[src/rtl/cc_banks_req_ctrl_pkg.sv]
// Shared constants and types for the cc_banks request front-end.
package cc_banks_req_ctrl_pkg;

  localparam int CC_BANK_ADDR_W = 13;
  localparam int CC_BANK_DATA_W = 64;
  localparam int CC_RSP_DEPTH   = 3;

  // SoC macro control bundle for single-port SRAM instances.
  typedef struct packed {
    logic [1:0] rtsel;
    logic [1:0] wtsel;
    logic       ls;
    logic       ds;
    logic       sd;
  } mem_ctrl_sasrl_1p_t;

  function automatic int unsigned cnt_width(input int unsigned depth);
    return $clog2(depth + 1);
  endfunction

endpackage

[src/rtl/cc_banks_req_ctrl_if.sv]
// Request/response stream bundle between a client and cc_banks_req_ctrl.
interface cc_banks_req_ctrl_if #(
  parameter int ADDR_W = 13,
  parameter int DATA_W = 64
);
  logic              req_valid;
  logic              req_ready;
  logic [ADDR_W-1:0] req_addr;
  logic              req_wmode;
  logic [DATA_W-1:0] req_wdata;
  logic              rsp_valid;
  logic              rsp_ready;
  logic [DATA_W-1:0] rsp_rdata;

  modport master (
    output req_valid, req_addr, req_wmode, req_wdata, rsp_ready,
    input  req_ready, rsp_valid, rsp_rdata
  );

  modport slave (
    input  req_valid, req_addr, req_wmode, req_wdata, rsp_ready,
    output req_ready, rsp_valid, rsp_rdata
  );
endinterface

[src/rtl/cc_banks_rsp_fifo.sv]
// Small circular response FIFO; the head entry is presented combinationally.
module cc_banks_rsp_fifo #(
  parameter int DEPTH = 3,
  parameter int WIDTH = 64,
  localparam int PTR_W = (DEPTH > 1) ? $clog2(DEPTH) : 1,
  localparam int CNT_W = $clog2(DEPTH + 1)
) (
  input  logic             clock,
  input  logic             reset,
  input  logic             push,
  input  logic [WIDTH-1:0] push_data,
  input  logic             pop,
  output logic [WIDTH-1:0] rd_data,
  output logic [CNT_W-1:0] count
);

  localparam logic [PTR_W-1:0] LAST_PTR = PTR_W'(DEPTH - 1);
  localparam logic [CNT_W-1:0] FULL_CNT = CNT_W'(DEPTH);

  logic [WIDTH-1:0] mem_q [DEPTH];
  logic [PTR_W-1:0] wr_ptr;
  logic [PTR_W-1:0] rd_ptr;
  logic [CNT_W-1:0] count_q;

  function automatic logic [PTR_W-1:0] next_ptr(input logic [PTR_W-1:0] p);
    return (p == LAST_PTR) ? '0 : p + 1'b1;
  endfunction

  always_ff @(posedge clock or posedge reset) begin
    if (reset) begin
      wr_ptr  <= '0;
      rd_ptr  <= '0;
      count_q <= '0;
      for (int i = 0; i < DEPTH; i++) mem_q[i] <= '0;
    end else begin
      if (push) begin
        mem_q[wr_ptr] <= push_data;
        wr_ptr        <= next_ptr(wr_ptr);
      end
      if (pop) rd_ptr <= next_ptr(rd_ptr);
      unique case ({push, pop})
        2'b10:   count_q <= count_q + 1'b1;
        2'b01:   count_q <= count_q - 1'b1;
        default: count_q <= count_q;
      endcase
    end
  end

  assign rd_data = mem_q[rd_ptr];
  assign count   = count_q;

  // The upstream credit check makes both of these unreachable.
  overflow_chk:  assert property (@(posedge clock) disable iff (reset) !(push && (count_q == FULL_CNT)));
  underflow_chk: assert property (@(posedge clock) disable iff (reset) !(pop && (count_q == '0)));

endmodule

[src/rtl/cc_banks_req_ctrl.sv]
// Valid/ready front-end for the cc_banks_0_ext single-port bank with
// credit-throttled reads and a response FIFO for 1-cycle-latency read data.
module cc_banks_req_ctrl
  import cc_banks_req_ctrl_pkg::*;
#(
  parameter int ADDR_W    = CC_BANK_ADDR_W,
  parameter int DATA_W    = CC_BANK_DATA_W,
  parameter int RSP_DEPTH = CC_RSP_DEPTH
) (
  input  logic               clock,
  input  logic               reset,
  cc_banks_req_ctrl_if.slave bus,
  output logic [ADDR_W-1:0]  RW0_addr,
  output logic               RW0_en,
  output logic               RW0_wmode,
  output logic [DATA_W-1:0]  RW0_wdata,
  input  logic [DATA_W-1:0]  RW0_rdata,
  input  mem_ctrl_sasrl_1p_t mem_ctrl_sasrl_i,
  output mem_ctrl_sasrl_1p_t mem_ctrl_sasrl_o,
  output logic               busy
);

  localparam int CNT_W = $clog2(RSP_DEPTH + 1);

  logic             rd_pending;
  logic [CNT_W-1:0] count;
  logic [CNT_W:0]   outstanding;
  logic             accept;
  logic             rd_accept;
  logic             pop;

  // Credits come from registers only, so ready never depends on this cycle's inputs.
  assign outstanding   = {1'b0, count} + (CNT_W + 1)'(rd_pending);
  assign bus.req_ready = (outstanding < (CNT_W + 1)'(RSP_DEPTH));

  assign accept    = bus.req_valid && bus.req_ready;
  assign rd_accept = accept && !bus.req_wmode;

  assign RW0_en    = accept;
  assign RW0_wmode = accept && bus.req_wmode;
  assign RW0_addr  = bus.req_addr;
  assign RW0_wdata = bus.req_wdata;

  assign mem_ctrl_sasrl_o = mem_ctrl_sasrl_i;

  // rd_pending marks the cycle in which the bank presents read data.
  always_ff @(posedge clock or posedge reset) begin
    if (reset) rd_pending <= 1'b0;
    else       rd_pending <= rd_accept;
  end

  assign bus.rsp_valid = (count != '0);
  assign pop           = bus.rsp_valid && bus.rsp_ready;

  cc_banks_rsp_fifo #(
    .DEPTH (RSP_DEPTH),
    .WIDTH (DATA_W)
  ) u_rsp_fifo (
    .clock     (clock),
    .reset     (reset),
    .push      (rd_pending),
    .push_data (RW0_rdata),
    .pop       (pop),
    .rd_data   (bus.rsp_rdata),
    .count     (count)
  );

  assign busy = rd_pending || (count != '0);

endmodule
[src/flat_wrapper.sv]
// flat-port wrapper written by rule: the top's interface ports become plain ports
module cc_banks_req_ctrl_flat import cc_banks_req_ctrl_pkg::*;
#(
  parameter int ADDR_W    = CC_BANK_ADDR_W,
  parameter int DATA_W    = CC_BANK_DATA_W,
  parameter int RSP_DEPTH = CC_RSP_DEPTH
)
  (clock, reset, RW0_addr, RW0_en, RW0_wmode, RW0_wdata, RW0_rdata, mem_ctrl_sasrl_i, mem_ctrl_sasrl_o, busy, bus_req_valid, bus_req_addr, bus_req_wmode, bus_req_wdata, bus_rsp_ready, bus_req_ready, bus_rsp_valid, bus_rsp_rdata);
  cc_banks_req_ctrl_if #(.ADDR_W(ADDR_W), .DATA_W(DATA_W)) bus_i ();
  input  logic clock;
  input  logic reset;
  output logic [ADDR_W-1:0] RW0_addr;
  output logic RW0_en;
  output logic RW0_wmode;
  output logic [DATA_W-1:0] RW0_wdata;
  input  logic [DATA_W-1:0] RW0_rdata;
  input  mem_ctrl_sasrl_1p_t mem_ctrl_sasrl_i;
  output mem_ctrl_sasrl_1p_t mem_ctrl_sasrl_o;
  output logic busy;
  input wire logic [$bits(bus_i.req_valid)-1:0] bus_req_valid;
  input wire logic [$bits(bus_i.req_addr)-1:0] bus_req_addr;
  input wire logic [$bits(bus_i.req_wmode)-1:0] bus_req_wmode;
  input wire logic [$bits(bus_i.req_wdata)-1:0] bus_req_wdata;
  input wire logic [$bits(bus_i.rsp_ready)-1:0] bus_rsp_ready;
  output wire logic [$bits(bus_i.req_ready)-1:0] bus_req_ready;
  output wire logic [$bits(bus_i.rsp_valid)-1:0] bus_rsp_valid;
  output wire logic [$bits(bus_i.rsp_rdata)-1:0] bus_rsp_rdata;
  assign bus_i.req_valid = bus_req_valid;
  assign bus_i.req_addr = bus_req_addr;
  assign bus_i.req_wmode = bus_req_wmode;
  assign bus_i.req_wdata = bus_req_wdata;
  assign bus_i.rsp_ready = bus_rsp_ready;
  assign bus_req_ready = bus_i.req_ready;
  assign bus_rsp_valid = bus_i.rsp_valid;
  assign bus_rsp_rdata = bus_i.rsp_rdata;
  cc_banks_req_ctrl #(.ADDR_W(ADDR_W), .DATA_W(DATA_W), .RSP_DEPTH(RSP_DEPTH)) u_core (.clock(clock), .reset(reset), .bus(bus_i), .RW0_addr(RW0_addr), .RW0_en(RW0_en), .RW0_wmode(RW0_wmode), .RW0_wdata(RW0_wdata), .RW0_rdata(RW0_rdata), .mem_ctrl_sasrl_i(mem_ctrl_sasrl_i), .mem_ctrl_sasrl_o(mem_ctrl_sasrl_o), .busy(busy));
endmodule
[config.mk]
export PLATFORM = asap7
export DESIGN_NAME = cc_banks_req_ctrl_flat
export DESIGN_NICKNAME = d
export VERILOG_FILES = /design/src/rtl/cc_banks_req_ctrl_pkg.sv /design/src/rtl/cc_banks_req_ctrl_if.sv /design/src/rtl/cc_banks_rsp_fifo.sv /design/src/rtl/cc_banks_req_ctrl.sv /design/src/flat_wrapper.sv
export SDC_FILE = /design/constraint.sdc
export NUM_CORES = 1
export LEC_CHECK = 0
export BUFFER_PORTS_ARGS = -buffer_cell BUFx2_ASAP7_75t_R
export CAP_MARGIN = 20
export CORE_MARGIN = 1.2
export CORE_UTILIZATION = 51
export CORNER = BC
export CTS_BUF_LIST = BUFx4_ASAP7_75t_R
export CTS_CLUSTER_DIAMETER = 40
export DETAILED_ROUTE_END_ITERATION = 7
export PLACE_DENSITY = 0.87
export SKIP_CTS_REPAIR_TIMING = 1
export SYNTH_ARGS = -nofsm -noshare
export SYNTH_HDL_FRONTEND = slang
export SYNTH_SLANG_ARGS = --single-unit
[constraint.sdc]
# times in ps, capacitances in fF
create_clock -name clock -period 410 [get_ports clock]
set_input_delay 20.5 -clock clock [delete_from_list [all_inputs] [get_ports clock]]
set_output_delay 20.5 -clock clock [all_outputs]
set_load 3 [all_outputs]
==> reports/qor.csv <==
stage,metric,value,unit
run_status,result of the run,"finished, violations left",
run_status,failing checks,hold timing,
floorplanning,Chip Width,20.3,um
clock_tree,latest clock arrival within the worst-skew pair,59,ps
sta,final setup vio count,0,
power,leakage power figure,80.3,nW
worst_hold_path,worst min-delay path category,in2async,
final_layout,"count of placed standard cells in the final layout, fillers left out",1590,
critical_path,critical path class,reg2out,
critical_path,flop2flop setup slack,153,ps
power,register share of total power,36.8,%
drt,routed length per placed instance,2.23,um
placement,count of port buffers added during placement,137,
clock_tree,CTS tree,built,
global_routing,wire length of the first global-routing pass,5430,um
sta,number of failing hold endpoints at the final stage,6,
final_layout,post-layout net count,1601,
synthesis,sequential cell area fraction in the yosys report,46.3,%
critical_path,cell count of the worst reg-to-reg path,3,
drt,total vias in the final route,12100,
power,combinational share of power,53.1,%
synthesis,total standard cell area after synthesis,163,um2
sta,setup TNS,0,ps
sta,Max Slew Vio Count,0,
drt,average vias per placed instance,7.62,
power,switching portion of total power,39.4,%
clock_tree,Max H-tree Level,4,
synthesis,average size of a mapped cell,0.136,um2
sta,Slew @ Worst Pin,295,ps
synthesis,#FFs+latches synth,199,
critical_path,critical path startpoint category,flip-flop,
critical_path,destination of the worst register-to-register timing path,u_core.u_rsp_fifo.mem_q[21]$_DFFE_PP0P_,
power,Clock power frac,10.1,%
synthesis,synth top area cells,"DFFASRHQNx1 (46%), OA21x2 (8.1%), OR4x1 (8.0%)",
power,worst vdd ir,6.98,mV
synthesis,share of the synthesized area in the top cell type,46.3,%
power,switching power,1.59,mW
floorplanning,IO Pins,306,
power,post-route total power,4.03,mW
clock_tree,maximum root-to-sink buffer count,2,
critical_path,worst path arrival time,339,ps
critical_path,Worst EP required,390,ps
sta,unrepaired setup endpoints after global routing,no,
drt,Starting DRT DRC Count,390,
final_layout,Layout Area Growth over Synthesis,10.4,%
sta,final cycle utilization of the critical path,87.8,%
final_layout,Antenna Cells,0,
synthesis,gate count of the mapped netlist,1202,
clock_tree,clock transition at the register clock pins on the worst setup and hold paths after CTS,24,ps
drt,total detailed-routing wirelength,3540,um
clock_tree,CTS root buf,BUFx4,
drt,remaining number of nets flagged by the antenna check after routing,0,
critical_path,highest net fanout along the worst path,100,
synthesis,most area-hungry cell type in the Yosys netlist,DFFASRHQNx1,
sta,relative slew slack,7.89,%
placement,post-detailed-placement half-perimeter wirelength,2110,um
sta,worst-case clock skew,4.93,ps
clock_tree,number of buffers added by the clock tree synthesis step,17,
global_routing,maximum number of pins on one net before global-route repair,131,
floorplanning,initial core utilization,52.1,%
final_layout,core occupancy in the finished layout,57.5,%
run,max-capacitance violation count,0,
floorplanning,count of standard-cell rows,65,
synthesis,Unique masters post-synth,26,
clock_tree,total clock sinks,199,
global_routing,number of global-route vias before repair,10600,
critical_path,ordered cell list for the critical path,"BUFx6f, AND2x4, AO21x1, BUFx2",
power,cell-internal power,2.44,mW
sta,Fin Hold WS,-4.29,ps
final_layout,ratio of cells with drive above 1 in the final layout,33.2,%
global_routing,remaining global-route overflow,0,
sta,time the worst path needs with I/O delays and setup,360,ps
drt,detailed-route DRC error count,0,
placement,number of cells after detailed placement,1483,
floorplanning,vertical die dimension,20.3,um
critical_path,kind of end point of the critical path,output pin,
critical_path,largest stage delay on the critical path,58,ps
synthesis,Synthesis Warnings,1,
power,Power per Cell Area,22400,nW/um2
critical_path,startpoint of the most critical register-to-register path,u_core.u_rsp_fifo.wr_ptr[0]$_DFFE_PP0P_,
global_routing,global-route total usage across every layer,10.1,%
floorplanning,overall die area,411,um2
drt,First-pass DRT Iterations,4,
sta,timing-limited maximum frequency,2.78,GHz
floorplanning,Floorplan Core Area,313,um2
placement,routability-driven placement congestion ratio,0.543,
critical_path,cell with the largest stage delay on the worst path,AND2x4,
## how the worst max path moves through the flow
| stage | from | end | slack (ps) |
|---|---|---|---|
| finish | u_core.u_rsp_fifo.rd_ptr[0]$_DFFE_PP0P_ | bus_rsp_rdata[49] | 50 |
| global route | u_core.u_rsp_fifo.rd_ptr[0]$_DFFE_PP0P_ | bus_rsp_rdata[49] | 62 |
| CTS | u_core.u_rsp_fifo.rd_ptr[0]$_DFFE_PP0P_ | bus_rsp_rdata[35] | 104 |
| detailed placement | u_core.u_rsp_fifo.wr_ptr[0]$_DFFE_PP0P_ | u_core.u_rsp_fifo.mem_q[38]$_DFFE_PP0P_ | 141 |
| global placement | u_core.u_rsp_fifo.wr_ptr[0]$_DFFE_PP0P_ | u_core.u_rsp_fifo.mem_q[35]$_DFFE_PP0P_ | 142 |
| floorplan | reset | u_core.rd_pending$_DFF_PP0_ | 13 |
## cell usage after synthesis
master and instances:
OR3x1 2, AO21x1 48, XNOR2x2 1, OA21x2 130
AND4x1 66, INVx1 197, NAND2x1 68, OA211x2 64
OR4x1 128, OAI21x1 1, AOI21x1 65, BUFx2 162
AND3x1 5, TIEHIx1 1, AND2x2 1, BUFx3 12
DFFASRHQNx1 199, AND2x4 1, BUFx12f 3, BUFx6f 22
AND3x4 1, BUFx4f 1, INVx3 1, OR2x2 1
AO21x2 20, INVx2 2
## routing by layer
layer | share of wire, % | wire [um] | track usage [%]
M3 | 51 | 1800 | 20.1
M7 | 0 | 0 | 0
M4 | 13 | 462 | 2.69
M6 | 0.085 | 3 | 0.199
M5 | 3.4 | 120 | 3.00
M2 | 33 | 1160 | 23.3
## power by group through the flow
stage / logic (mW) / registers (mW) / clock network [mW]
6_report: 2.14 / 1.48 / 0.408
5_1_grt: 2.22 / 1.50 / 0.426
4_1_cts: 2.11 / 1.48 / 0.409
3_5_place_dp: 2.10 / 1.51 / 0
3_3_place_gp: 2.09 / 1.50 / 0
2_1_floorplan: 1.83 / 1.50 / 0
## kinds of logic (layout without fill, tap and decap cells)
family,after synthesis,after routing,synth area share [%]
buffers and inverters,400,460,15.8
AO/OA/AOI/OAI,328,328,21.3
AND/OR/NAND/NOR,273,273,16.5
flip-flops,199,199,46.3
other,1,199,0.0268
XOR/XNOR,1,1,0.0984
## per-stage QoR
step | setup slack [ps] | area (um2)
after floorplan | 13.2 | 172
after global placement | 142 | 170
after detailed placement | 141 | 170
after CTS | 104 | 174
after global routing | 62.4 | 180
final | 50.2 | 180
## state kept, by name, indices dropped and copies added, names as in the netlist
| name | cells |
|---|---|
| u_core.u_rsp_fifo.mem_q | 192 |
| u_core.u_rsp_fifo.count | 2 |
| u_core.u_rsp_fifo.rd_ptr | 2 |
| u_core.u_rsp_fifo.wr_ptr | 2 |
| u_core.rd_pending | 1 |
## area by class of cell
type	instances	area, um2
Tie cell	199	8.70
Tap cell	130	3.79
Fill cell	1593	133
Inverter	200	8.84
Timing Repair Buffer	229	17.2
Sequential cell	199	75.4
Clock buffer	17	1.74
Multi-Input combinational cell	602	61.7
Clock inverter	14	2.46
## placed cells by master (no fill, tap or decap)
cell type and count:
OR3x1 1, OAI21x1 1, AND3x4 1, OA211x2 64, INVx5 3, TIEHIx1 199
AND3x2 1, AND3x1 4, BUFx3 12, BUFx6f 4, CKINVDCx5p33 2, BUFx4 17
AND2x4 1, OR2x2 1, AOI21x1 65, AND2x2 1, DFFASRHQNx1 199, INVx1 196
NAND2x1 68, AO21x2 20, BUFx2 213, AO21x1 48, CKINVDCx6p67 3, OA21x2 130
INVx3 4, XNOR2x2 1, OR3x2 1, INVx4 3, INVx2 3, OR4x1 128
AND4x1 66
## worst max-delay path, delay by kind of cell, from the launching register on
| kind | cells | cell delay (ps) |
|---|---|---|
| AO/OA/AOI/OAI | 1 | 33 |
| buffers and inverters | 2 | 49 |
| flip-flops | 1 | 48 |
| AND/OR/NAND/NOR | 1 | 58 |
No activity file was read; power rests on OpenSTA's default activity.
